This design was run with modified .lib files in place of the original ASAP7 PDK's. Gate delays, capacitances and power were changed (see the excerpt below), so these are not the results of the original ASAP7. The PDK's .lef, .gds and wire RC files are unchanged.

File: src/rtl/avl_mm_arbiter_2x1.sv
// -----------------------------------------------------------------------------
// avl_mm_arbiter_2x1
//
// Two-requester Avalon-MM arbiter in front of a single slave.
//
// Command path: a three-state FSM (IDLE / GRANT / WBURST) picks one owner with
// round-robin fairness. While an owner holds the grant, its command signals
// drive the slave combinationally. Write bursts keep the grant until the last
// beat. mN_lock keeps the grant across commands.
//
// Read return path: every accepted read pushes {requester id, beat count} into
// a small routing FIFO. Returning beats are steered to the requester at the
// FIFO head with zero latency. This is independent of the command FSM, so both
// requesters may have reads outstanding at once.
//
// Parameters
//   ADDR_WIDTH   address width of every address port
//   DATA_WIDTH   data width of every data port
//   MAX_PENDING  read-routing FIFO depth (2..16)
//
// Ports
//   clk, reset_n                          clock, synchronous active-low reset
//   mN_address/write/read/burstcount/
//   beginbursttransfer/lock/writedata     requester N command inputs
//   mN_readdata/readdatavalid/response    read return to requester N
//   mN_waitrequest_n                      command accepted from requester N
//   avl_address/write/read/burstcount/
//   beginbursttransfer/lock/writedata     command outputs to the slave
//   avl_readdata/readdatavalid/response   read return from the slave
//   avl_waitrequest_n                     slave ready
// -----------------------------------------------------------------------------
module avl_mm_arbiter_2x1 #(
  parameter int ADDR_WIDTH  = 32,
  parameter int DATA_WIDTH  = 32,
  parameter int MAX_PENDING = 4
) (
  input  logic                  clk,
  input  logic                  reset_n,

  // requester 0
  input  logic [ADDR_WIDTH-1:0] m0_address,
  input  logic                  m0_write,
  input  logic                  m0_read,
  input  logic [11:0]           m0_burstcount,
  input  logic                  m0_beginbursttransfer,
  input  logic                  m0_lock,
  input  logic [DATA_WIDTH-1:0] m0_writedata,
  output logic [DATA_WIDTH-1:0] m0_readdata,
  output logic                  m0_readdatavalid,
  output logic                  m0_waitrequest_n,
  output logic [1:0]            m0_response,

  // requester 1
  input  logic [ADDR_WIDTH-1:0] m1_address,
  input  logic                  m1_write,
  input  logic                  m1_read,
  input  logic [11:0]           m1_burstcount,
  input  logic                  m1_beginbursttransfer,
  input  logic                  m1_lock,
  input  logic [DATA_WIDTH-1:0] m1_writedata,
  output logic [DATA_WIDTH-1:0] m1_readdata,
  output logic                  m1_readdatavalid,
  output logic                  m1_waitrequest_n,
  output logic [1:0]            m1_response,

  // slave
  output logic [ADDR_WIDTH-1:0] avl_address,
  output logic                  avl_write,
  output logic                  avl_read,
  output logic [11:0]           avl_burstcount,
  output logic                  avl_beginbursttransfer,
  output logic                  avl_lock,
  output logic [DATA_WIDTH-1:0] avl_writedata,
  input  logic [DATA_WIDTH-1:0] avl_readdata,
  input  logic                  avl_readdatavalid,
  input  logic                  avl_waitrequest_n,
  input  logic [1:0]            avl_response
);

  localparam int PTR_W = $clog2(MAX_PENDING);
  localparam int CNT_W = $clog2(MAX_PENDING + 1);
  localparam logic [PTR_W-1:0] PTR_LAST = PTR_W'(MAX_PENDING - 1);
  localparam logic [CNT_W-1:0] CNT_FULL = CNT_W'(MAX_PENDING);

  typedef enum logic [1:0] {
    ST_IDLE   = 2'd0,
    ST_GRANT  = 2'd1,
    ST_WBURST = 2'd2
  } state_e;

  // ---------------------------------------------------------------------------
  // State
  // ---------------------------------------------------------------------------
  state_e      state_q;
  logic        owner_q;      // requester currently holding the grant
  logic        last_q;       // requester granted most recently
  logic [11:0] beats_q;      // remaining write-burst beats after the first

  logic                  fid_q  [MAX_PENDING];
  logic [11:0]           fcnt_q [MAX_PENDING];
  logic [PTR_W-1:0]      wr_ptr_q, rd_ptr_q;
  logic [CNT_W-1:0]      count_q;
  logic                  error_q;  // sticky: read beat arrived with nothing outstanding

  // ---------------------------------------------------------------------------
  // Arbitration
  // ---------------------------------------------------------------------------
  logic req0, req1, win_id;

  assign req0 = m0_read | m0_write;
  assign req1 = m1_read | m1_write;
  // On contention the requester not granted last wins; otherwise the lone one.
  assign win_id = (req0 && req1) ? ~last_q : req1;

  // ---------------------------------------------------------------------------
  // Owner command mux
  // ---------------------------------------------------------------------------
  logic [ADDR_WIDTH-1:0] own_address;
  logic                  own_write, own_read, own_bbt, own_lock;
  logic [11:0]           own_burst;
  logic [DATA_WIDTH-1:0] own_writedata;

  // NOTE: every signal written in always_comb gets a default first, so no path
  // leaves it unassigned and no latch is inferred.
  always_comb begin
    own_address   = m0_address;
    own_write     = m0_write;
    own_read      = m0_read;
    own_burst     = m0_burstcount;
    own_bbt       = m0_beginbursttransfer;
    own_lock      = m0_lock;
    own_writedata = m0_writedata;
    if (owner_q) begin
      own_address   = m1_address;
      own_write     = m1_write;
      own_read      = m1_read;
      own_burst     = m1_burstcount;
      own_bbt       = m1_beginbursttransfer;
      own_lock      = m1_lock;
      own_writedata = m1_writedata;
    end
  end

  // ---------------------------------------------------------------------------
  // Command outputs
  // ---------------------------------------------------------------------------
  logic granted, fifo_full, fifo_empty, read_block, own_wrn;
  logic rd_acc, wr_acc;

  // Gating with reset_n keeps every output quiet while reset is held, even
  // before the first reset edge has cleared the state.
  assign granted    = reset_n && (state_q != ST_IDLE);
  assign fifo_full  = (count_q == CNT_FULL);
  assign fifo_empty = (count_q == '0);
  // A read cannot be issued when there is no room to remember where it goes.
  assign read_block = own_read & fifo_full;
  assign own_wrn    = granted & avl_waitrequest_n & ~read_block;

  always_comb begin
    avl_address            = '0;
    avl_write              = 1'b0;
    avl_read               = 1'b0;
    avl_burstcount         = '0;
    avl_beginbursttransfer = 1'b0;
    avl_lock               = 1'b0;
    avl_writedata          = '0;
    if (granted) begin
      avl_address            = own_address;
      avl_write              = own_write;
      avl_read               = own_read & ~fifo_full;
      avl_burstcount         = own_burst;
      avl_beginbursttransfer = own_bbt;
      avl_lock               = own_lock;
      avl_writedata          = own_writedata;
    end
  end

  assign m0_waitrequest_n = own_wrn & ~owner_q;
  assign m1_waitrequest_n = own_wrn &  owner_q;

  assign rd_acc = avl_read  & avl_waitrequest_n;
  assign wr_acc = avl_write & avl_waitrequest_n;

  // ---------------------------------------------------------------------------
  // Command FSM
  // ---------------------------------------------------------------------------
  // NOTE: sequential state is updated with non-blocking assignments so every
  // register samples pre-edge values regardless of statement order.
  always_ff @(posedge clk) begin
    if (!reset_n) begin
      state_q <= ST_IDLE;
      owner_q <= 1'b0;
      last_q  <= 1'b1;          // requester 0 wins the first contention
      beats_q <= '0;
    end else begin
      case (state_q)
        ST_IDLE: begin
          if (req0 || req1) begin
            owner_q <= win_id;
            last_q  <= win_id;
            state_q <= ST_GRANT;
          end
        end

        ST_GRANT: begin
          if (wr_acc && (own_burst > 12'd1)) begin
            beats_q <= own_burst - 12'd1;
            state_q <= ST_WBURST;
          end else if (rd_acc || wr_acc) begin
            if (!own_lock) state_q <= ST_IDLE;
          end else if (!own_lock && !own_read && !own_write) begin
            // Owner went quiet without holding a lock: release the grant.
            state_q <= ST_IDLE;
          end
        end

        ST_WBURST: begin
          if (wr_acc) begin
            beats_q <= beats_q - 12'd1;
            if (beats_q == 12'd1) state_q <= own_lock ? ST_GRANT : ST_IDLE;
          end
        end

        default: state_q <= ST_IDLE;
      endcase
    end
  end

  // ---------------------------------------------------------------------------
  // Read-routing FIFO
  // ---------------------------------------------------------------------------
  logic        push, beat, pop, head_id;
  logic [11:0] push_cnt;

  assign push     = rd_acc;
  // A zero burstcount is a single-beat read.
  assign push_cnt = (own_burst == 12'd0) ? 12'd1 : own_burst;
  assign head_id  = fid_q[rd_ptr_q];
  // Beats with nothing outstanding are dropped.
  assign beat     = reset_n & avl_readdatavalid & ~fifo_empty;
  assign pop      = beat & (fcnt_q[rd_ptr_q] == 12'd1);

  // NOTE: the FIFO storage carries no reset; only pointers and occupancy do,
  // and an entry is never read before it has been written.
  // Push and the head update never hit the same slot: a shared slot means the
  // FIFO is empty (no beat) or full (no push).
  always_ff @(posedge clk) begin
    if (push) begin
      fid_q[wr_ptr_q]  <= owner_q;
      fcnt_q[wr_ptr_q] <= push_cnt;
    end
    if (beat && !pop) fcnt_q[rd_ptr_q] <= fcnt_q[rd_ptr_q] - 12'd1;
  end

  always_ff @(posedge clk) begin
    if (!reset_n) begin
      wr_ptr_q <= '0;
      rd_ptr_q <= '0;
      count_q  <= '0;
      error_q  <= 1'b0;
    end else begin
      if (push) wr_ptr_q <= (wr_ptr_q == PTR_LAST) ? '0 : wr_ptr_q + 1'b1;
      if (pop)  rd_ptr_q <= (rd_ptr_q == PTR_LAST) ? '0 : rd_ptr_q + 1'b1;
      case ({push, pop})
        2'b10:   count_q <= count_q + 1'b1;
        2'b01:   count_q <= count_q - 1'b1;
        default: count_q <= count_q;     // idle, or push and pop cancel
      endcase
      if (avl_readdatavalid && fifo_empty) error_q <= 1'b1;
    end
  end

  // ---------------------------------------------------------------------------
  // Read return steering
  // ---------------------------------------------------------------------------
  assign m0_readdatavalid = beat & ~head_id;
  assign m1_readdatavalid = beat &  head_id;
  assign m0_readdata      = m0_readdatavalid ? avl_readdata : '0;
  assign m1_readdata      = m1_readdatavalid ? avl_readdata : '0;
  assign m0_response      = m0_readdatavalid ? avl_response : 2'b00;
  assign m1_response      = m1_readdatavalid ? avl_response : 2'b00;

endmodule
File: config.mk
export PLATFORM = asap7
export DESIGN_NAME = avl_mm_arbiter_2x1
export DESIGN_NICKNAME = d
export VERILOG_FILES = /design/src/rtl/avl_mm_arbiter_2x1.sv
export SDC_FILE = /design/constraint.sdc
export NUM_CORES = 1
export LEC_CHECK = 0
export BC_NLDM_LIB_FILES = /design/modified/asap7sc7p5t_AO_RVT_FF_nldm_211120.lib /design/modified/asap7sc7p5t_INVBUF_RVT_FF_nldm_220122.lib /design/modified/asap7sc7p5t_OA_RVT_FF_nldm_211120.lib /design/modified/asap7sc7p5t_SIMPLE_RVT_FF_nldm_211120.lib /design/modified/asap7sc7p5t_SEQ_RVT_FF_nldm_220123.lib
export BUFFER_PORTS_ARGS = -buffer_cell BUFx2_ASAP7_75t_R
export CAP_MARGIN = 20
export CORE_AREA = 1 1 15.8 16
export CORNER = BC
export DETAILED_ROUTE_END_ITERATION = 10
export DIE_AREA = 0 0 16.8 17
export GPL_ROUTABILITY_DRIVEN = 1
export MAX_ROUTING_LAYER = M5
export PLACE_DENSITY = 0.85
export RECOVER_POWER = 100
export SLEW_MARGIN = 20
export SYNTH_ARGS = -nofsm -noshare
export SYNTH_HDL_FRONTEND = slang
export SYNTH_SLANG_ARGS = --single-unit
File: constraint.sdc
# times in ps, capacitances in fF
create_clock -name clk -period 220 [get_ports clk]
set_input_delay 11 -clock clk [delete_from_list [all_inputs] [get_ports clk]]
set_output_delay 11 -clock clk [all_outputs]
set_load 0.5 [all_outputs]
File: asap7_excerpts/config.mk
# Excerpt of asap7/config.mk
# The design's config.mk overrides what is set with ?=.
export DONT_USE_CELLS          = *x1p*_ASAP7* *xp*_ASAP7*
export DONT_USE_CELLS          += SDF* ICG*
export IO_PLACER_H             ?= M4
export IO_PLACER_V             ?= M5
export MIN_ROUTING_LAYER       ?= M2
export MIN_CLK_ROUTING_LAYER   ?= M4
export MAX_ROUTING_LAYER       ?= M7
File: asap7_excerpts/tech.lef
# Excerpt of asap7/lef/asap7_tech_1x_201209.lef
LAYER M2
  TYPE ROUTING ;
  DIRECTION HORIZONTAL ;
  WIDTH 0.018 ;
  PITCH 0.045 0.036 ;
END M2
LAYER M3
  TYPE ROUTING ;
  DIRECTION VERTICAL ;
  PITCH 0.036 ;
  WIDTH 0.018 ;
END M3
LAYER M4
  TYPE ROUTING ;
  DIRECTION HORIZONTAL ;
  PITCH 0.048 ;
  WIDTH 0.024 ;
END M4
LAYER M5
  TYPE ROUTING ;
  DIRECTION VERTICAL ;
  PITCH 0.048 ;
  WIDTH 0.024 ;
END M5
LAYER M6
  TYPE ROUTING ;
  DIRECTION HORIZONTAL ;
  PITCH 0.064 ;
  WIDTH 0.032 ;
END M6
LAYER M7
  TYPE ROUTING ;
  DIRECTION VERTICAL ;
  PITCH 0.064 ;
  WIDTH 0.032 ;
  TYPE ROUTING ;
  DIRECTION VERTICAL ;
END M7
# Excerpt of asap7/lef/asap7sc7p5t_28_R_1x_220121a.lef
SITE asap7sc7p5t
  CLASS CORE ;
  SIZE 0.054 BY 0.270 ;
END asap7sc7p5t
File: asap7_excerpts/setRC.tcl
# Excerpt of asap7/setRC.tcl
# Resistance in kohm and capacitance in fF, per um of wire. Final timing uses extracted values instead.
set_layer_rc -layer M2 -resistance 4.62311E-02 -capacitance 1.84542E-01
set_layer_rc -layer M3 -resistance 3.63251E-02 -capacitance 1.53955E-01
set_layer_rc -layer M4 -resistance 2.03083E-02 -capacitance 1.89434E-01
set_layer_rc -layer M5 -resistance 1.93005E-02 -capacitance 1.71593E-01
set_layer_rc -layer M6 -resistance 1.18619E-02 -capacitance 1.76146E-01
set_layer_rc -layer M7 -resistance 1.25311E-02 -capacitance 1.47030E-01
set_wire_rc -signal -resistance 3.23151E-02 -capacitance 1.73323E-01
set_wire_rc -clock -resistance 5.13971E-02 -capacitance 1.44549E-01
File: asap7_excerpts/modified/cells.lib
/* modified .lib: these are not the original PDK's values */
/* Excerpt of the modified library that the flow read. It holds, for a selection of cell families,
   the type with the most total area after synthesis (run 1). It also covers part of the worst setup
   path after synthesis (run 1). Some of that path's arcs have their delay table, with only the
   index points near the path's slews and loads. Of an arc's conditions, only those that set its
   delay on the path are kept. The other tables are samples, cut to their first index points. Units
   and nominal conditions, the same in each file, are given once. Everything else is left out. */
/* /design/modified/asap7sc7p5t_AO_RVT_FF_nldm_211120.lib (modified) */
library (asap7sc7p5t_AO_RVT_FF_nldm_211120) {
  delay_model : table_lookup;
  capacitive_load_unit (1,ff);
  leakage_power_unit : "1pW";
  time_unit : "1ps";
  voltage_unit : "1V";
  input_threshold_pct_fall : 50;
  input_threshold_pct_rise : 50;
  nom_voltage : 0.77;
  output_threshold_pct_fall : 50;
  output_threshold_pct_rise : 50;
  slew_lower_threshold_pct_fall : 10;
  slew_lower_threshold_pct_rise : 10;
  slew_upper_threshold_pct_fall : 90;
  slew_upper_threshold_pct_rise : 90;
  lu_table_template (delay_template_7x7_x1) {
    variable_1 : input_net_transition;
    variable_2 : total_output_net_capacitance;
  }
  cell (AO21x1_ASAP7_75t_R) {
    area : 0.08748;
    leakage_power () {
      value : 62.3315;
    }
    pin (Y) {
      direction : output;
      function : "(A1 * A2) + (B)";
      max_capacitance : 46.08;
      timing () {
        related_pin : "B";
        timing_sense : positive_unate;
        timing_type : combinational;
        when : "(!A1 * A2)";
        cell_rise (delay_template_7x7_x1) {
          index_1 ("10, 20");
          index_2 ("0.72, 1.44");
          values ( \
            "11.0036, 12.9627", \
            "12.9766, 14.9763" \
          );
        }
      }
    }
    pin (A1) {
      direction : input;
      capacitance : 0.607608;
      rise_capacitance : 0.607608;
      fall_capacitance : 0.599365;
    }
    pin (A2) {
      direction : input;
      capacitance : 0.62149;
      rise_capacitance : 0.62149;
      fall_capacitance : 0.621321;
    }
    pin (B) {
      direction : input;
      capacitance : 0.621774;
      rise_capacitance : 0.614282;
      fall_capacitance : 0.621774;
    }
  }
  cell (AO32x2_ASAP7_75t_R) {
    area : 0.13122;
    pin (Y) {
      direction : output;
      function : "(A1 * A2 * A3) + (B1 * B2)";
      max_capacitance : 92.16;
      timing () {
        related_pin : "B1";
        timing_sense : positive_unate;
        timing_type : combinational;
        when : "(A1 * A2 * !A3 * B2)";
        cell_rise (delay_template_7x7_x1) {
          index_1 ("5, 10");
          index_2 ("1.44, 2.88");
          values ( \
            "19.4936, 22.3821", \
            "20.8697, 23.7714" \
          );
        }
      }
    }
    pin (A1) {
      direction : input;
      capacitance : 0.550684;
      rise_capacitance : 0.546168;
      fall_capacitance : 0.550684;
    }
    pin (A2) {
      direction : input;
      capacitance : 0.460153;
      rise_capacitance : 0.460153;
      fall_capacitance : 0.457191;
    }
    pin (A3) {
      direction : input;
      capacitance : 0.506871;
      rise_capacitance : 0.506871;
      fall_capacitance : 0.503323;
    }
    pin (B1) {
      direction : input;
      capacitance : 0.477612;
      rise_capacitance : 0.477612;
      fall_capacitance : 0.477457;
    }
    pin (B2) {
      direction : input;
      capacitance : 0.434758;
      rise_capacitance : 0.434758;
      fall_capacitance : 0.430081;
    }
  }
}
/* /design/modified/asap7sc7p5t_INVBUF_RVT_FF_nldm_220122.lib (modified) */
library (asap7sc7p5t_INVBUF_RVT_FF_nldm_211120) {
  lu_table_template (delay_template_7x7_x1) {
    variable_1 : input_net_transition;
    variable_2 : total_output_net_capacitance;
  }
  cell (BUFx2_ASAP7_75t_R) {
    area : 0.0729;
    leakage_power () {
      value : 89.588;
    }
    pin (Y) {
      direction : output;
      function : "A";
      max_capacitance : 92.16;
      timing () {
        related_pin : "A";
        timing_sense : positive_unate;
        timing_type : combinational;
        cell_rise (delay_template_7x7_x1) {
          index_1 ("5, 10, 20");
          index_2 ("1.44, 2.88, 5.76");
          values ( \
            "8.59811, 10.1477, 12.8954", \
            "9.63125, 11.1769, 13.9263", \
            "11.4622, 12.9981, 15.7406" \
          );
        }
      }
    }
    pin (A) {
      direction : input;
      capacitance : 0.455863;
      rise_capacitance : 0.455863;
      fall_capacitance : 0.455598;
    }
  }
  cell (INVx1_ASAP7_75t_R) {
    area : 0.04374;
    leakage_power () {
      value : 28.0499;
    }
    pin (Y) {
      direction : output;
      function : "!A";
      max_capacitance : 46.08;
      timing () {
        related_pin : "A";
        timing_sense : negative_unate;
        timing_type : combinational;
        cell_rise (delay_template_7x7_x1) {
          index_1 ("5, 10");
          index_2 ("0.72, 1.44, 2.88");
          values ( \
            "4.01549, 5.54232, 8.53211", \
            "5.15819, 6.84248, 9.8188" \
          );
        }
      }
    }
    pin (A) {
      direction : input;
      capacitance : 0.663205;
      rise_capacitance : 0.663168;
      fall_capacitance : 0.663205;
    }
  }
}
/* /design/modified/asap7sc7p5t_OA_RVT_FF_nldm_211120.lib (modified) */
library (asap7sc7p5t_OA_RVT_FF_nldm_211120) {
  lu_table_template (delay_template_7x7_x1) {
    variable_1 : input_net_transition;
    variable_2 : total_output_net_capacitance;
  }
  cell (OA21x2_ASAP7_75t_R) {
    area : 0.10206;
    leakage_power () {
      value : 86.4269;
    }
    pin (Y) {
      direction : output;
      function : "(A1 * B) + (A2 * B)";
      max_capacitance : 92.16;
      timing () {
        related_pin : "A1";
        timing_sense : positive_unate;
        timing_type : combinational;
        cell_rise (delay_template_7x7_x1) {
          index_1 ("5, 10, 20");
          index_2 ("1.44, 2.88, 5.76");
          values ( \
            "10.7305, 12.4666, 15.4406", \
            "11.7331, 13.4697, 16.4413", \
            "13.6555, 15.3742, 18.3397" \
          );
        }
      }
    }
    pin (A1) {
      direction : input;
      capacitance : 0.451401;
      rise_capacitance : 0.445388;
      fall_capacitance : 0.451401;
    }
    pin (A2) {
      direction : input;
      capacitance : 0.473398;
      rise_capacitance : 0.473398;
      fall_capacitance : 0.473347;
    }
    pin (B) {
      direction : input;
      capacitance : 0.464514;
      rise_capacitance : 0.464514;
      fall_capacitance : 0.459354;
    }
  }
}
/* /design/modified/asap7sc7p5t_SIMPLE_RVT_FF_nldm_211120.lib (modified) */
library (asap7sc7p5t_SIMPLE_RVT_FF_nldm_250407) {
  lu_table_template (delay_template_7x7) {
    variable_1 : input_net_transition;
    variable_2 : total_output_net_capacitance;
  }
  power_lut_template (power_template_7x7) {
    variable_1 : input_transition_time;
    variable_2 : total_output_net_capacitance;
  }
  cell (AND2x2_ASAP7_75t_R) {
    area : 0.08748;
    cell_leakage_power : 63.0588;
    leakage_power () {
      value : 63.0588;
    }
    pin (Y) {
      direction : output;
      function : "(A * B)";
      max_capacitance : 92.16;
      internal_power () {
        related_pin : "B";
        rise_power (power_template_7x7) {
          index_1 ("5, 10");
          index_2 ("1.44, 2.88, 5.76");
          values ( \
            "1.01058, 1.04433, 1.07681", \
            "0.995298, 1.0248, 1.06056" \
          );
        }
      }
    }
    pin (A) {
      direction : input;
      capacitance : 0.384558;
      rise_capacitance : 0.384558;
      fall_capacitance : 0.37688;
    }
    pin (B) {
      direction : input;
      capacitance : 0.392367;
      rise_capacitance : 0.391775;
      fall_capacitance : 0.392367;
    }
  }
  cell (AND4x1_ASAP7_75t_R) {
    area : 0.10206;
    pin (Y) {
      direction : output;
      function : "(A * B * C * D)";
      max_capacitance : 46.08;
      timing () {
        related_pin : "A";
        timing_sense : positive_unate;
        timing_type : combinational;
        cell_rise (delay_template_7x7) {
          index_1 ("10, 20, 40");
          index_2 ("1.44, 2.88");
          values ( \
            "28.1526, 34.0468", \
            "31.2979, 37.1743", \
            "35.9806, 42.0274" \
          );
        }
      }
    }
    pin (A) {
      direction : input;
      capacitance : 0.447161;
      rise_capacitance : 0.446344;
      fall_capacitance : 0.447161;
    }
    pin (B) {
      direction : input;
      capacitance : 0.417424;
      rise_capacitance : 0.417424;
      fall_capacitance : 0.410255;
    }
    pin (C) {
      direction : input;
      capacitance : 0.416235;
      rise_capacitance : 0.416235;
      fall_capacitance : 0.40843;
    }
    pin (D) {
      direction : input;
      capacitance : 0.428438;
      rise_capacitance : 0.428438;
      fall_capacitance : 0.420137;
    }
  }
  cell (NAND2x1_ASAP7_75t_R) {
    area : 0.08748;
    cell_leakage_power : 50.3857;
    leakage_power () {
      value : 50.3857;
    }
    pin (Y) {
      direction : output;
      function : "(!A) + (!B)";
      max_capacitance : 46.08;
      timing () {
        related_pin : "A";
        timing_sense : negative_unate;
        timing_type : combinational;
        cell_rise (delay_template_7x7) {
          index_1 ("5, 10, 20");
          index_2 ("0.72, 1.44");
          values ( \
            "5.35091, 6.73247", \
            "6.48185, 7.87166", \
            "8.48307, 10.1367" \
          );
        }
      }
      internal_power () {
        related_pin : "B";
        rise_power (power_template_7x7) {
          index_1 ("5, 10, 20");
          index_2 ("0.72, 1.44");
          values ( \
            "0.31597, 0.345458", \
            "0.288184, 0.313767", \
            "0.27836, 0.293665" \
          );
        }
      }
    }
    pin (A) {
      direction : input;
      capacitance : 0.841604;
      rise_capacitance : 0.841604;
      fall_capacitance : 0.815342;
    }
    pin (B) {
      direction : input;
      capacitance : 0.842829;
      rise_capacitance : 0.841573;
      fall_capacitance : 0.842829;
    }
  }
  cell (NOR2x1_ASAP7_75t_R) {
    area : 0.08748;
    cell_leakage_power : 31.1936;
    leakage_power () {
      value : 31.1936;
    }
    pin (Y) {
      direction : output;
      function : "(!A * !B)";
      max_capacitance : 46.08;
      timing () {
        related_pin : "A";
        timing_sense : negative_unate;
        timing_type : combinational;
        cell_rise (delay_template_7x7) {
          index_1 ("5, 10");
          index_2 ("0.72, 1.44");
          values ( \
            "8.30596, 10.6185", \
            "9.79789, 12.1842" \
          );
        }
      }
    }
    pin (A) {
      direction : input;
      capacitance : 0.740819;
      rise_capacitance : 0.71587;
      fall_capacitance : 0.740819;
    }
    pin (B) {
      direction : input;
      capacitance : 0.750849;
      rise_capacitance : 0.750849;
      fall_capacitance : 0.749516;
    }
  }
  cell (OR3x1_ASAP7_75t_R) {
    area : 0.08748;
    cell_leakage_power : 36.4034;
    leakage_power () {
      value : 36.4034;
    }
    pin (Y) {
      direction : output;
      function : "(A) + (B) + (C)";
      max_capacitance : 46.08;
      timing () {
        related_pin : "A";
        timing_sense : positive_unate;
        timing_type : combinational;
        cell_rise (delay_template_7x7) {
          index_1 ("5, 10, 20");
          index_2 ("0.72, 1.44, 2.88");
          values ( \
            "7.589, 9.17024, 12.134", \
            "8.65807, 10.2413, 13.2108", \
            "10.1183, 11.7244, 14.7345" \
          );
        }
      }
    }
    pin (A) {
      direction : input;
      capacitance : 0.581789;
      rise_capacitance : 0.581789;
      fall_capacitance : 0.580696;
    }
    pin (B) {
      direction : input;
      capacitance : 0.545736;
      rise_capacitance : 0.535299;
      fall_capacitance : 0.545736;
    }
    pin (C) {
      direction : input;
      capacitance : 0.575179;
      rise_capacitance : 0.563515;
      fall_capacitance : 0.575179;
    }
  }
  cell (XNOR2x2_ASAP7_75t_R) {
    area : 0.16038;
    cell_leakage_power : 91.0754;
    leakage_power () {
      value : 91.0754;
    }
    pin (Y) {
      direction : output;
      function : "(A * B) + (!A * !B)";
      max_capacitance : 92.16;
      timing () {
        related_pin : "A";
        timing_sense : non_unate;
        timing_type : combinational;
        cell_rise (delay_template_7x7) {
          index_1 ("5, 10, 20");
          index_2 ("1.44, 2.88, 5.76");
          values ( \
            "13.8927, 15.4118, 18.1392", \
            "14.6668, 16.1895, 18.9142", \
            "16.0216, 17.5425, 20.2742" \
          );
        }
      }
    }
    pin (A) {
      direction : input;
      capacitance : 0.952371;
      rise_capacitance : 0.94673;
      fall_capacitance : 0.952371;
    }
    pin (B) {
      direction : input;
      capacitance : 0.892619;
      rise_capacitance : 0.892619;
      fall_capacitance : 0.808031;
    }
  }
}
/* /design/modified/asap7sc7p5t_SEQ_RVT_FF_nldm_220123.lib (modified) */
library (asap7sc7p5t_SEQ_RVT_FF_nldm_220123) {
  lu_table_template (delay_template_7x7) {
    variable_1 : input_net_transition;
    variable_2 : total_output_net_capacitance;
  }
  power_lut_template (passive_power_template_7x1) {
    variable_1 : input_transition_time;
  }
  cell (DFFHQNx1_ASAP7_75t_R) {
    area : 0.2916;
    leakage_power () {
      value : 100.968;
    }
    pin (QN) {
      direction : output;
      function : "IQN";
      max_capacitance : 46.08;
      timing () {
        related_pin : "CLK";
        timing_sense : non_unate;
        timing_type : rising_edge;
        cell_rise (delay_template_7x7) {
          index_1 ("5, 10");
          index_2 ("2.88, 5.76");
          values ( \
            "37.429, 45.4516", \
            "38.7835, 46.8242" \
          );
        }
      }
    }
    pin (CLK) {
      direction : input;
      capacitance : 0.412388;
      rise_capacitance : 0.408785;
      fall_capacitance : 0.412388;
      internal_power () {
        when : "(!D * !QN)";
        fall_power (passive_power_template_7x1) {
          index_1 ("5, 10, 20");
          values ( \
            "1.48177, 1.46981, 1.45917" \
          );
        }
      }
    }
    pin (D) {
      direction : input;
      capacitance : 0.490866;
      rise_capacitance : 0.490866;
      fall_capacitance : 0.489212;
    }
    ff (IQN,IQNN) {
      clocked_on : "CLK";
      next_state : "!D";
    }
  }
}
# results with the modified .lib
**The excerpt's cells in the synthesized netlist (run 1)**

Cells by type:

| cell type | number | total area (µm²) |
|---|---|---|
| DFFHQNx1 | 77 | 22.453 |
| AND2x2 | 204 | 17.846 |
| NAND2x1 | 125 | 10.935 |
| AO21x1 | 116 | 10.148 |
| OA21x2 | 95 | 9.696 |
| BUFx2 | 112 | 8.165 |
| XNOR2x2 | 22 | 3.528 |
| NOR2x1 | 25 | 2.187 |
| INVx1 | 46 | 2.012 |
| OR3x1 | 22 | 1.925 |
| AND4x1 | 7 | 0.714 |
| AO32x2 | 1 | 0.131 |
| other types (20) | 174 | 19.056 |
| total | 1026 | 108.796 |

**Worst setup path after synthesis (run 1), arc by arc**

Ideal clock, no wire load.

- Kind: reg2reg
- Launch clock arrival: 0.0 ps

Arcs:

| cell type | timing arc | transitions | input slew (ps) | load (fF) | cell delay (ps) | arrival at the output (ps) |
|---|---|---|---|---|---|---|
| DFFHQNx1 | CLK -> QN | rise -> rise | 0.0 | 3.81 | 38.7 | 38.7 |
| AND4x1 | A -> Y | rise -> rise | 27.4 | 2.20 | 36.2 | 74.8 |
| AND2x2 | B -> Y | rise -> rise | 23.6 | 1.31 | 23.3 | 98.1 |
| AND4x1 | C -> Y | rise -> rise | 10.3 | 2.46 | 34.6 | 132.7 |
| AND4x1 | D -> Y | rise -> rise | 25.4 | 0.61 | 28.2 | 160.9 |
| AO21x1 | B -> Y | rise -> rise | 12.2 | 0.48 | 10.8 | 171.7 |
| AO32x2 | B1 -> Y | rise -> rise | 6.1 | 0.49 | 17.9 | 189.6 |

- Arrival: 189.6 ps
- Data required time: 206.6 ps
- Slack: 17.1 ps

# results with the modified .lib
==> results of run 1 <==
## cell type report
type | count | area (um^2)
Fill cell | 1241 | 86.47
Sequential cell | 77 | 22.45
Clock buffer | 13 | 1.254
Clock inverter | 3 | 0.2333
Inverter | 46 | 2.012
Timing Repair Buffer | 382 | 28.43
Multi-Input combinational cell | 781 | 74.85
Tap cell | 110 | 3.208
## how the worst max path moves through the flow
stage	start	to	cells past startpoint
after floorplan	beats_q[0]	beats_q[11]	6
final	register	register	8
after detailed placement	register	fcnt_q[1][11]	8
after global placement	register	register	8
after CTS	register	fcnt_q[1][11]	8
after global routing	register	register	8
## cells in the final DEF, fill, tap and decap left out, types with 10 or more instances in the layout
master	instances
AND2x2	206
AND3x1	49
AO21x1	116
BUFx2	361
BUFx3	20
DFFHQNx1	77
INVx1	46
NAND2x1	125
NOR2x1	25
OA211x2	43
OA21x2	95
OAI21x1	11
OR2x2	16
OR3x1	22
OR4x1	10
XNOR2x2	22
## cell families (layout without fill, tap and decap cells)
logic type	Yosys count	count (layout)	synth area share, %
flops	77	77	20.64
compound gates	284	284	26.44
xor+xnor	27	27	3.980
simple gates	470	470	38.49
buf+inv	168	444	10.45
## metrics by stage
| step | utilization (%) | worst slack [ps] |
|---|---|---|
| finish | 60.50 | 9.983 |
| global route | 60.50 | 2.929 |
| CTS | 60.61 | 11.16 |
| detailed placement | 59.89 | 7.213 |
| global placement | 59.89 | 12.26 |
| floorplan | - | 17.09 |
## report_power, final
group	internal, mW	switching [mW]	leakage, nW
Clock	0.157	0.161	1.07
Sequential	1.31	0.0486	7.25
Combinational	1.10	0.483	67.1
## state kept, by name, summed over array words and instances, names as in the netlist, named ones only
register / flops
count_q: 3
owner_q: 1
state_q: 2
last_q: 1
wr_ptr_q: 2
fid_q: 4
fcnt_q: 48
beats_q: 12
rd_ptr_q: 2
## critical path, cell delays in order (launching register included)
cell,delay (ps)
DFFHQNx1,33
BUFx6f,18
NAND2x1,5
OA211x2,18
OR4x1,26
OR4x1,36
NOR2x2,24
OR2x2,15
AND3x1,20
## metal layers
metal | track usage (%) | vias up | part of all wire [%]
M1 | - | 3922 | -
M2 | 24.83 | 4881 | 32
M3 | 24.83 | 810 | 45
M4 | 7.686 | 251 | 14
M5 | 5.320 | 0 | 8.4
M6 | - | 0 | 0
M7 | - | - | 0
## what timing repair did
| item | CTS | global route |
|---|---|---|
| endpoints found under the setup margin | 0 | 0 |
| endpoints found under the hold margin | 2 | 0 |
| hold buffers | 1 | 0 |
| resized for setup | 0 | 0 |
==> out/results.tsv, run 1 <==
stage	metric	value	unit
critical_path	CP endpoint kind	register	
critical_path	crit path launch type	register	
synth	top cells by area, synth	DFFHQNx1, AND2x2, NAND2x1	
detailed_routing	M4 routed WL	445	um
detailed_routing	Routed WL	3.098	mm
place	Post-DP Area	131.1	um^2
detailed_routing	DR pass1 iterations	4	
timing	Setup-failing EPs final	0	
floorplan	Die ar.	285.6	um^2
timing	RSZ-0062 raised after global routing	false	
clocking	Clock Tree Buf Depth	2	
floorplan	Die H	17	um
synth	Main synth FF type	DFFHQNx1	
worst_hold_path	Hold Startpoint	reset_n	
clocking	clock sink count	77	
worst_hold_path	Worst Hold Path Cells	3	
place	DP Cell Count	1395	
detailed_routing	M3 WL	1.398	mm
floorplan	I/O pin count	350	
floorplan	Initial Util	49.70	%
critical_path	worst r2r path cells	8	
timing	final hold vios	0	
synth	top-count cell post-synth	AND2x2	
critical_path	Critical Path AT	233	ps
place	Final GP Congestion	0.7563	
timing	crit share post-route	95.46	%
synth	Cell variety after synth	32	
synth	Seq/Total Area, Yosys	20.64	%
floorplan	core area	218.9	um^2
synth	Mapped Area	108.8	um^2
pwr	P per Cell Area	24610	nW/um^2
worst_hold_path	worst hold path endpoint	rd_ptr_q[0]	
timing	Period minus WS final	210.0	ps
pwr	P_leak	75.40	nW
clocking	CTS tree	done	
worst_hold_path	Hold Path Class	in -> reg	
synth	#FFs+latches synth	77	
timing	Clock Skew	2.040	ps
critical_path	Critical Path RT	243	ps
cells_and_area	Final Cell Area	132.4	um^2
timing	hold_ws	4.545	ps
cells_and_area	NumNets Final	1495	
timing	Worst Max-Slew Pin Slew	97.37	ps
cells_and_area	diode count	0	
place	buffers added on ports	349	
detailed_routing	Final ANT Viol Nets	0	
clocking	Worst-Skew Late Latency	30	ps
detailed_routing	vias	9864	
critical_path	Reg2Reg Setup Slack	10	ps
synth	Syn Nets	1224	
grt	global route total overflow	0	
cells_and_area	share of cells above drive strength 1	60.83	%
critical_path	path type of the worst setup path	reg -> reg	
timing	Worst slew margin	69.57	%
timing	TNS Setup	0	ps
clocking	H-tree Lvls	3	
synth	most frequent cells after synthesis	AND2x2, NAND2x1, AO21x1	
cells_and_area	Non-Filler Instances	1412	
synth	Synth async-reset ratio	0	%
clocking	CTS root buf	BUFx4	
synth	Yosys warnings	1	
cells_and_area	P&R area growth vs syn	21.74	%
grt	global-route wire length before repair	4.633	mm
detailed_routing	DRC viols	0	
timing	Slew Limit Fails	0	
clocking	clk slew on worst S/H paths	10	ps
grt	GRT Util Overall	16.59	%
detailed_routing	M2 wire length	993	um
detailed_routing	routed wire length per instance	2.194	um
detailed_routing	1st-iter DRT viols	286	
clocking	Post-CTS Setup Bufs	0	
pwr	VDD IR max	0.007687	V
pwr	Tot Pwr	3.259	mW
timing	Max Fclk	4762	MHz
floorplan	width of the die	16.80	um
grt	pin count of the biggest net entering global routing	81	
synth	post-synthesis cell count	1026	
floorplan	Site Rows	55	
grt	vias in the first global route	9384	
synth	Synth top area share	20.64	%
synth	syn_area_per_cell	0.1060	um^2
critical_path	Max FO, Critical Path	52	
clocking	CTS Buf Count	9	
job	Max Cap Viol	0	
detailed_routing	DR vias/cell	6.986	
synth	top cell type by total area after synthesis	DFFHQNx1	
place	dpl hpwl	2.546	mm
run_status	status	completed	
Note: power is estimated with default switching activity, not from simulation.
==> run 2, diff against run 1 <==
ABC_AREA = 1   (was default)
CORE_AREA = 1 1 16.5 16.7   (was 1 1 15.8 16)
DIE_AREA = 0 0 17.5 17.7   (was 0 0 16.8 17)
PLACE_DENSITY = 0.86   (was 0.85)
# results with the modified .lib
==> run 2 against run 1 <==
  * Final area rose by 15%
  * Combinational power fell by 11%
  * Die area rose by 8.5%
  * Maximum frequency fell by 0.12%
  * Routed wire length rose by 1.9%
  * Via count rose by 9.3%
  * Total power rose by 3.3%
  * Sequential cell count did not move
==> out/results.tsv, run 2 <==
stage	metric	value	unit	change
cells_and_area	commonest non-fill, non-tap cell in the layout	NAND2x1		
synth	Synth async-reset ratio	0	%	unchanged
synth	Cell variety after synth	29		-9.4%
synth	Syn Nets	1499		+22%
cells_and_area	diode count	0		unchanged
clocking	CTS tree	done		
cells_and_area	max reg flops	48		unchanged
floorplan	Initial Util	52.22	%	+2.5 points
critical_path	CP endpoint kind	register		
detailed_routing	Routed WL	3.158	mm	+1.9%
clocking	clk slew on worst S/H paths	11	ps	about the same
detailed_routing	M2 wire length	1.045	mm	+5.2%
grt	vias in the first global route	10489		+12%
synth	Mapped Area	124.1	um^2	+14%
synth	top cells by area, synth	NAND2x1, DFFHQNx1, OAI21x1		
synth	#FFs+latches synth	77		unchanged
place	DP Cell Count	1726		+24%
critical_path	Max FO, Critical Path	29		-44%
pwr	P per Cell Area	22070	nW/um^2	-10%
critical_path	crit path launch type	register		
floorplan	core area	237.7	um^2	+8.6%
timing	Period minus WS final	210.3	ps	+0.2483 ps
timing	crit share post-route	95.58	%	+0.11 points
detailed_routing	vias	10779		+9.3%
detailed_routing	DR vias/cell	6.177		-12%
cells_and_area	most frequent cells in the layout	NAND2x1, BUFx2, INVx1		
synth	most frequent cells after synthesis	NAND2x1, INVx1, OAI21x1		
pwr	P_leak	82.55	nW	+9.5%
synth	Seq/Total Area, Yosys	18.09	%	-2.5 points
detailed_routing	M3 WL	1.475	mm	+5.5%
run_status	status	completed		
synth	top-count cell post-synth	NAND2x1		
critical_path	worst-path cell chain	BUFx6f -> NAND2x1 -> OA21x2 -> INVx1 -> OR4x1 -> OAI21x1 -> OAI21x1 -> BUFx2 -> NOR2x1 -> OAI21x1 -> INVx1		
detailed_routing	M4 routed WL	458	um	+2.9%
place	dpl hpwl	2.643	mm	+3.8%
worst_hold_path	Hold Path Class	in -> reg		
floorplan	Site Rows	57		+3.6%
timing	Max Fclk	4756	MHz	-0.12%
job	Max Cap Viol	0		unchanged
place	Final GP Congestion	0.6723		-11%
critical_path	Slowest-stage cell, CP	DFFHQNx2		
detailed_routing	DRC viols	0		unchanged
grt	global route total overflow	0		unchanged
synth	top cell type by total area after synthesis	NAND2x1		
clocking	Clock Tree Buf Depth	2		unchanged
timing	RSZ-0062 raised after global routing	false		
detailed_routing	routed wire length per instance	1.810	um	-18%
cells_and_area	NumNets Final	1824		+22%
critical_path	WP buf/inv	4		+3
clocking	Worst-Skew Late Latency	32	ps	+2 ps
floorplan	Die ar.	309.8	um^2	+8.5%
timing	final hold vios	0		unchanged
grt	pin count of the biggest net entering global routing	66		-19%
grt	GRT Util Overall	15.83	%	-0.76 points
critical_path	Top delay family on crit path	buffers and inverters		
place	buffers added on ports	349		unchanged
detailed_routing	DR pass1 iterations	4		unchanged
cells_and_area	Biggest register	fcnt_q		
pwr	Tot Pwr	3.367	mW	+3.3%
detailed_routing	Final ANT Viol Nets	0		unchanged
synth	post-synthesis cell count	1301		+27%
pwr	VDD IR max	0.008444	V	+9.8%
cells_and_area	biggest regs	fcnt_q (48), beats_q (12), fid_q (4)		
synth	Main synth FF type	DFFHQNx1		
timing	Worst Max-Slew Pin Slew	114.0	ps	+16.60 ps
floorplan	I/O pin count	350		unchanged
cells_and_area	Non-Filler Instances	1745		+24%
floorplan	width of the die	17.50	um	+4.2%
cells_and_area	share of cells above drive strength 1	30.72	%	-30 points
critical_path	most frequent CP cell	OAI21x1		
timing	Setup-failing EPs final	0		unchanged
clocking	H-tree Lvls	3		unchanged
timing	Slew Limit Fails	0		unchanged
detailed_routing	1st-iter DRT viols	168		-41%
synth	Synth top area share	28.12	%	+7.5 points
clocking	CTS root buf	BUFx4		
grt	global-route wire length before repair	4.971	mm	+7.3%
synth	Yosys warnings	1		unchanged
timing	Clock Skew	2.468	ps	+0.4285 ps
critical_path	Critical Path RT	245	ps	about the same
critical_path	CP peak stage delay	40	ps	+4 ps
cells_and_area	P&R area growth vs syn	22.91	%	
synth	syn_area_per_cell	0.09540	um^2	-10%
floorplan	Die H	17.70	um	+4.1%
clocking	clock sink count	77		unchanged
critical_path	Critical Path AT	235	ps	+2 ps
detailed_routing	top routing layer used	M5		
clocking	CTS Buf Count	9		unchanged
timing	Worst slew margin	64.38	%	-5.2 points
timing	TNS Setup	0	ps	unchanged
critical_path	path type of the worst setup path	reg -> reg		
-- run 2: cell count changes in the layout (fill, tap and decap cells not counted), moves of 48 or more --
cell,previous run,this run
OA21x2,95,22
AND2x2,206,1
INVx1,46,323
OAI21x1,11,136
AND3x1,49,1
NAND2x1,125,402
-- run 2: metrics by stage --
step                setup WS [ps]  hold slack, ps  utilization, %  instance area [um^2]
floorplan                   45.76           22.46               -                 124.1
global placement            20.83           27.32           63.12                 150.0
detailed placement          17.83           27.52           63.12                 150.0
CTS                        0.7144          0.5179           64.40                 153.1
global route                2.376          0.7564           64.18                 152.6
finish                      9.734           1.835           64.18                 152.6
-- run 2: where the power goes --
group | total [mW] | switching (mW) | internal [mW]
clock network | 0.583 | 0.184 | 0.398
logic | 1.41 | 0.654 | 0.756
registers | 1.37 | 0.0415 | 1.33
total | 3.37 | 0.880 | 2.49
-- run 2: worst paths after layout --
path                 from  cells past startpoint      endpoint  slack [ps]
min reg2reg  fcnt_q[0][1]                      1  fcnt_q[0][1]          28
min              m0_write                      4        last_q           2
max reg2reg       owner_q                     11    beats_q[1]          10
max               owner_q                     11    beats_q[1]          10
-- run 2: kinds of logic (layout without fill, tap and decap cells) --
logic type                count (synthesis)  in the layout  share of synthesized area, %
AOI/OAI and AO/OA                       286            286                         24.81
xor gates and xnor gates                 14             14                         1.809
buffers and inverters                   409            739                         16.88
DFF                                      77             77                         18.09
and+or+nand+nor                         515            515                         38.41
-- run 2: cell type report --
class / count / area (um^2)
timing repair buffer: 378 / 27.91
clock buffer: 13 / 2.668
inverter: 345 / 15.47
fill: 1253 / 85.13
multi-input combinational: 815 / 80.48
clock inverter: 3 / 0.2333
sequential: 77 / 22.47
tap: 114 / 3.324
-- run 2: worst reg2reg max path, stage delays in order (launching register included) --
cell and delay [ps]:
DFFHQNx2 40, BUFx6f 13, NAND2x1 22, OA21x2 15, INVx1 16, OR4x1 25
OAI21x1 10, OAI21x1 13, BUFx2 25, NOR2x1 16, OAI21x1 5, INVx1 5
-- run 2: what timing repair did --
item,in CTS,in global routing
setup buffers,0,1
setup endpoints to repair,69,48
resized for setup,2,1
endpoints found under the hold margin,1,1
hold buffers,1,1
-- run 2: layer usage --
layer | GRT usage, % | up-vias
M4 | 6.814 | 202
M5 | 4.126 | 0
M6 | - | 0
M1 | - | 4494
M2 | 25.01 | 5374
M3 | 23.76 | 709
M7 | - | -
==> run 3, diff against run 2 <==
MAX_ROUTING_LAYER = default   (was M5)
# results with the modified .lib
==> run 3 against run 2 <==
  * The run now ends with hold timing unresolved
  * Count of clock-buffer cells in the layout shrank 2
  * Sequential power is essentially flat
  * Clock skew grew 0.44 ps
  * Sequential cell count is the same
  * Clock power shrank 31%
  * Die area is the same
  * Utilization grew 0.074 points
  * Total power shrank 4.9%
  * Critical path depth grew 3
  * Critical path type unchanged
==> out/results.tsv, run 3 (same netlist as run 2, synthesis figures left out) <==
stage	metric	value	unit	change
timing	Period minus WS final	214.8	ps	+4.581 ps
pwr	internal power	2.316	mW	-6.9%
place	buffers added on ports	349		unchanged
pwr	combinational share of power	44.5	%	+2.6 points
timing	Clock Skew	2.906	ps	+0.4382 ps
detailed_routing	Final ANT Viol Nets	0		unchanged
floorplan	Site Rows	57		unchanged
timing	Setup-failing EPs final	0		unchanged
cells_and_area	P&R area growth vs syn	23.05	%	
pwr	P_leak	83.62	nW	+1.3%
timing	Max Fclk	4654	MHz	-2.1%
place	dpl hpwl	2.627	mm	-0.61%
cells_and_area	Final Cell Area	152.7	um^2	+0.11%
critical_path	path type of the worst setup path	reg -> reg		
critical_path	Reg2Reg Setup Slack	5	ps	-5 ps
cells_and_area	commonest non-fill, non-tap cell in the layout	NAND2x1		
grt	GRT Util Overall	12.03	%	-3.8 points
worst_hold_path	Worst Hold Path Cells	5		+1
timing	TNS Setup	0	ps	unchanged
place	Final GP Congestion	0.6055		-9.9%
timing	Worst Max-Slew Pin Slew	109.9	ps	-4.114 ps
clocking	H-tree Lvls	3		unchanged
cells_and_area	diode count	0		unchanged
pwr	switching pwr	0.8865	mW	+0.76%
floorplan	core area	237.7	um^2	unchanged
grt	global route total overflow	0		unchanged
cells_and_area	NumNets Final	1832		+0.44%
detailed_routing	DRC viols	0		unchanged
floorplan	Initial Util	52.22	%	unchanged
timing	Worst slew margin	65.67	%	+1.3 points
floorplan	Die ar.	309.8	um^2	unchanged
clocking	CTS tree	done		
timing	final hold vios	1		+1
critical_path	Critical Path RT	247	ps	+2 ps
cells_and_area	max reg flops	48		unchanged
pwr	P per Cell Area	20970	nW/um^2	-5.0%
critical_path	worst r2r path cells	14		+3
grt	global-route wire length before repair	4.925	mm	-0.93%
run_status	failing checks	hold timing		
timing	RSZ-0062 raised after global routing	false		
place	Post-DP Area	150.0	um^2	unchanged
clocking	CTS Buf Count	9		unchanged
grt	pin count of the biggest net entering global routing	66		unchanged
cells_and_area	share of cells above drive strength 1	31.06	%	+0.34 points
critical_path	crit path launch type	register		
clocking	Worst-Skew Late Latency	32	ps	about the same
worst_hold_path	Hold Path Class	in -> reg		
cells_and_area	biggest regs	fcnt_q (48), beats_q (12), fid_q (4)		
critical_path	CP endpoint kind	register		
detailed_routing	DR pass1 iterations	6		+2
timing	crit share post-route	97.66	%	+2.1 points
clocking	clock sink count	77		unchanged
pwr	Seq pwr share	43.0	%	+2.2 points
detailed_routing	vias	11015		+2.2%
run_status	status	finished with violations		
cells_and_area	most frequent cells in the layout	NAND2x1, BUFx2, INVx1		
detailed_routing	Routed WL	3.182	mm	+0.76%
pwr	VDD IR max	0.01101	V	+30%
timing	Slew Limit Fails	0		unchanged
cells_and_area	Biggest register	fcnt_q		
detailed_routing	DR vias/cell	6.284		+1.7%
pwr	switch share	27.68	%	+1.6 points
clocking	clk slew on worst S/H paths	13	ps	+2 ps
clocking	CTS root buf	BUFx4		
floorplan	I/O pin count	350		unchanged
detailed_routing	1st-iter DRT viols	222		+32%
critical_path	Critical Path AT	241	ps	+6 ps
grt	vias in the first global route	10366		-1.2%
floorplan	width of the die	17.50	um	unchanged
clocking	Clock Tree Buf Depth	2		unchanged
timing	hold_ws	-0.3201	ps	-2.155 ps
floorplan	Die H	17.70	um	unchanged
critical_path	Max FO, Critical Path	50		+72%
detailed_routing	routed wire length per instance	1.815	um	+0.30%
pwr	clock share of power	12.5	%	-4.8 points
job	Max Cap Viol	0		unchanged
-- run 3: cell type report --
| class | count | area, um^2 |
|---|---|---|
| inverters | 345 | 15.44 |
| flip-flops and latches | 77 | 22.45 |
| repair buffers | 386 | 29.01 |
| multi-input cells | 815 | 80.60 |
| clock inverters | 5 | 0.4228 |
| well taps | 114 | 3.324 |
| fillers | 1250 | 84.96 |
| clock buffers | 11 | 1.473 |
-- run 3: per-layer routing --
| layer | track usage, % | routed length [um] | up-vias |
|---|---|---|---|
| M5 | 4.254 | 178 | 0 |
| M3 | 23.90 | 1510 | 846 |
| M6 | 0 | 0 | 0 |
| M2 | 23.84 | 972 | 5447 |
| M1 | - | - | 4510 |
| M4 | 6.992 | 521 | 212 |
| M7 | 0 | 0 | - |
-- run 3: what timing repair did --
| action | CTS | global route |
|---|---|---|
| endpoints found under the hold margin | 0 | 1 |
| setup buffers | 0 | 10 |
| gates resized for setup | 1 | 1 |
| endpoints found under the setup margin | 24 | 53 |
| gates cloned | 0 | 0 |
| hold buffers | 0 | 1 |
| pin swaps | 0 | 1 |
-- run 3: critical path: stages, from the launching register on --
cell and delay [ps]:
DFFHQNx1 32, BUFx6f 14, NAND2x1 14, INVx1 5
OAI22x1 12, NAND3x1 6, INVx1 11, NAND2x2 7
OAI21x1 16, INVx2 10, NAND2x2 13, INVx1 20
OR2x2 18, OAI21x1 4, INVx2 4
-- run 3: stage by stage --
| step | instances | hold WS, ps | total power, mW | worst slack (ps) | util, % |
|---|---|---|---|---|---|
| after global routing | 1753 | 0.01748 | 3.273 | 0.6388 | 64.26 |
| after global placement | 1726 | 27.54 | 2.814 | 21.64 | 63.12 |
| final | 1753 | -0.3201 | 3.202 | 5.153 | 64.26 |
| after CTS | 1742 | 0.07337 | 3.195 | 4.970 | 63.94 |
| after floorplan | 1301 | 22.46 | 2.549 | 45.76 | - |
| after detailed placement | 1726 | 27.62 | 2.825 | 18.64 | 63.12 |
-- run 3: power by group through the flow --
stage / sequential, mW / clock [mW] / combinational (mW)
2_1_floorplan: 1.40 / 0 / 1.15
3_3_place_gp: 1.41 / 0 / 1.40
3_5_place_dp: 1.41 / 0 / 1.41
4_1_cts: 1.38 / 0.400 / 1.42
5_1_grt: 1.38 / 0.415 / 1.48
6_report: 1.38 / 0.400 / 1.43
-- run 3: final timing paths --
check	start	end
setup reg to reg	register	fcnt_q[2][9]
hold / removal	m0_read	owner_q
hold reg to reg	fcnt_q[0][1]	fcnt_q[0][1]
setup / recovery	register	fcnt_q[2][9]
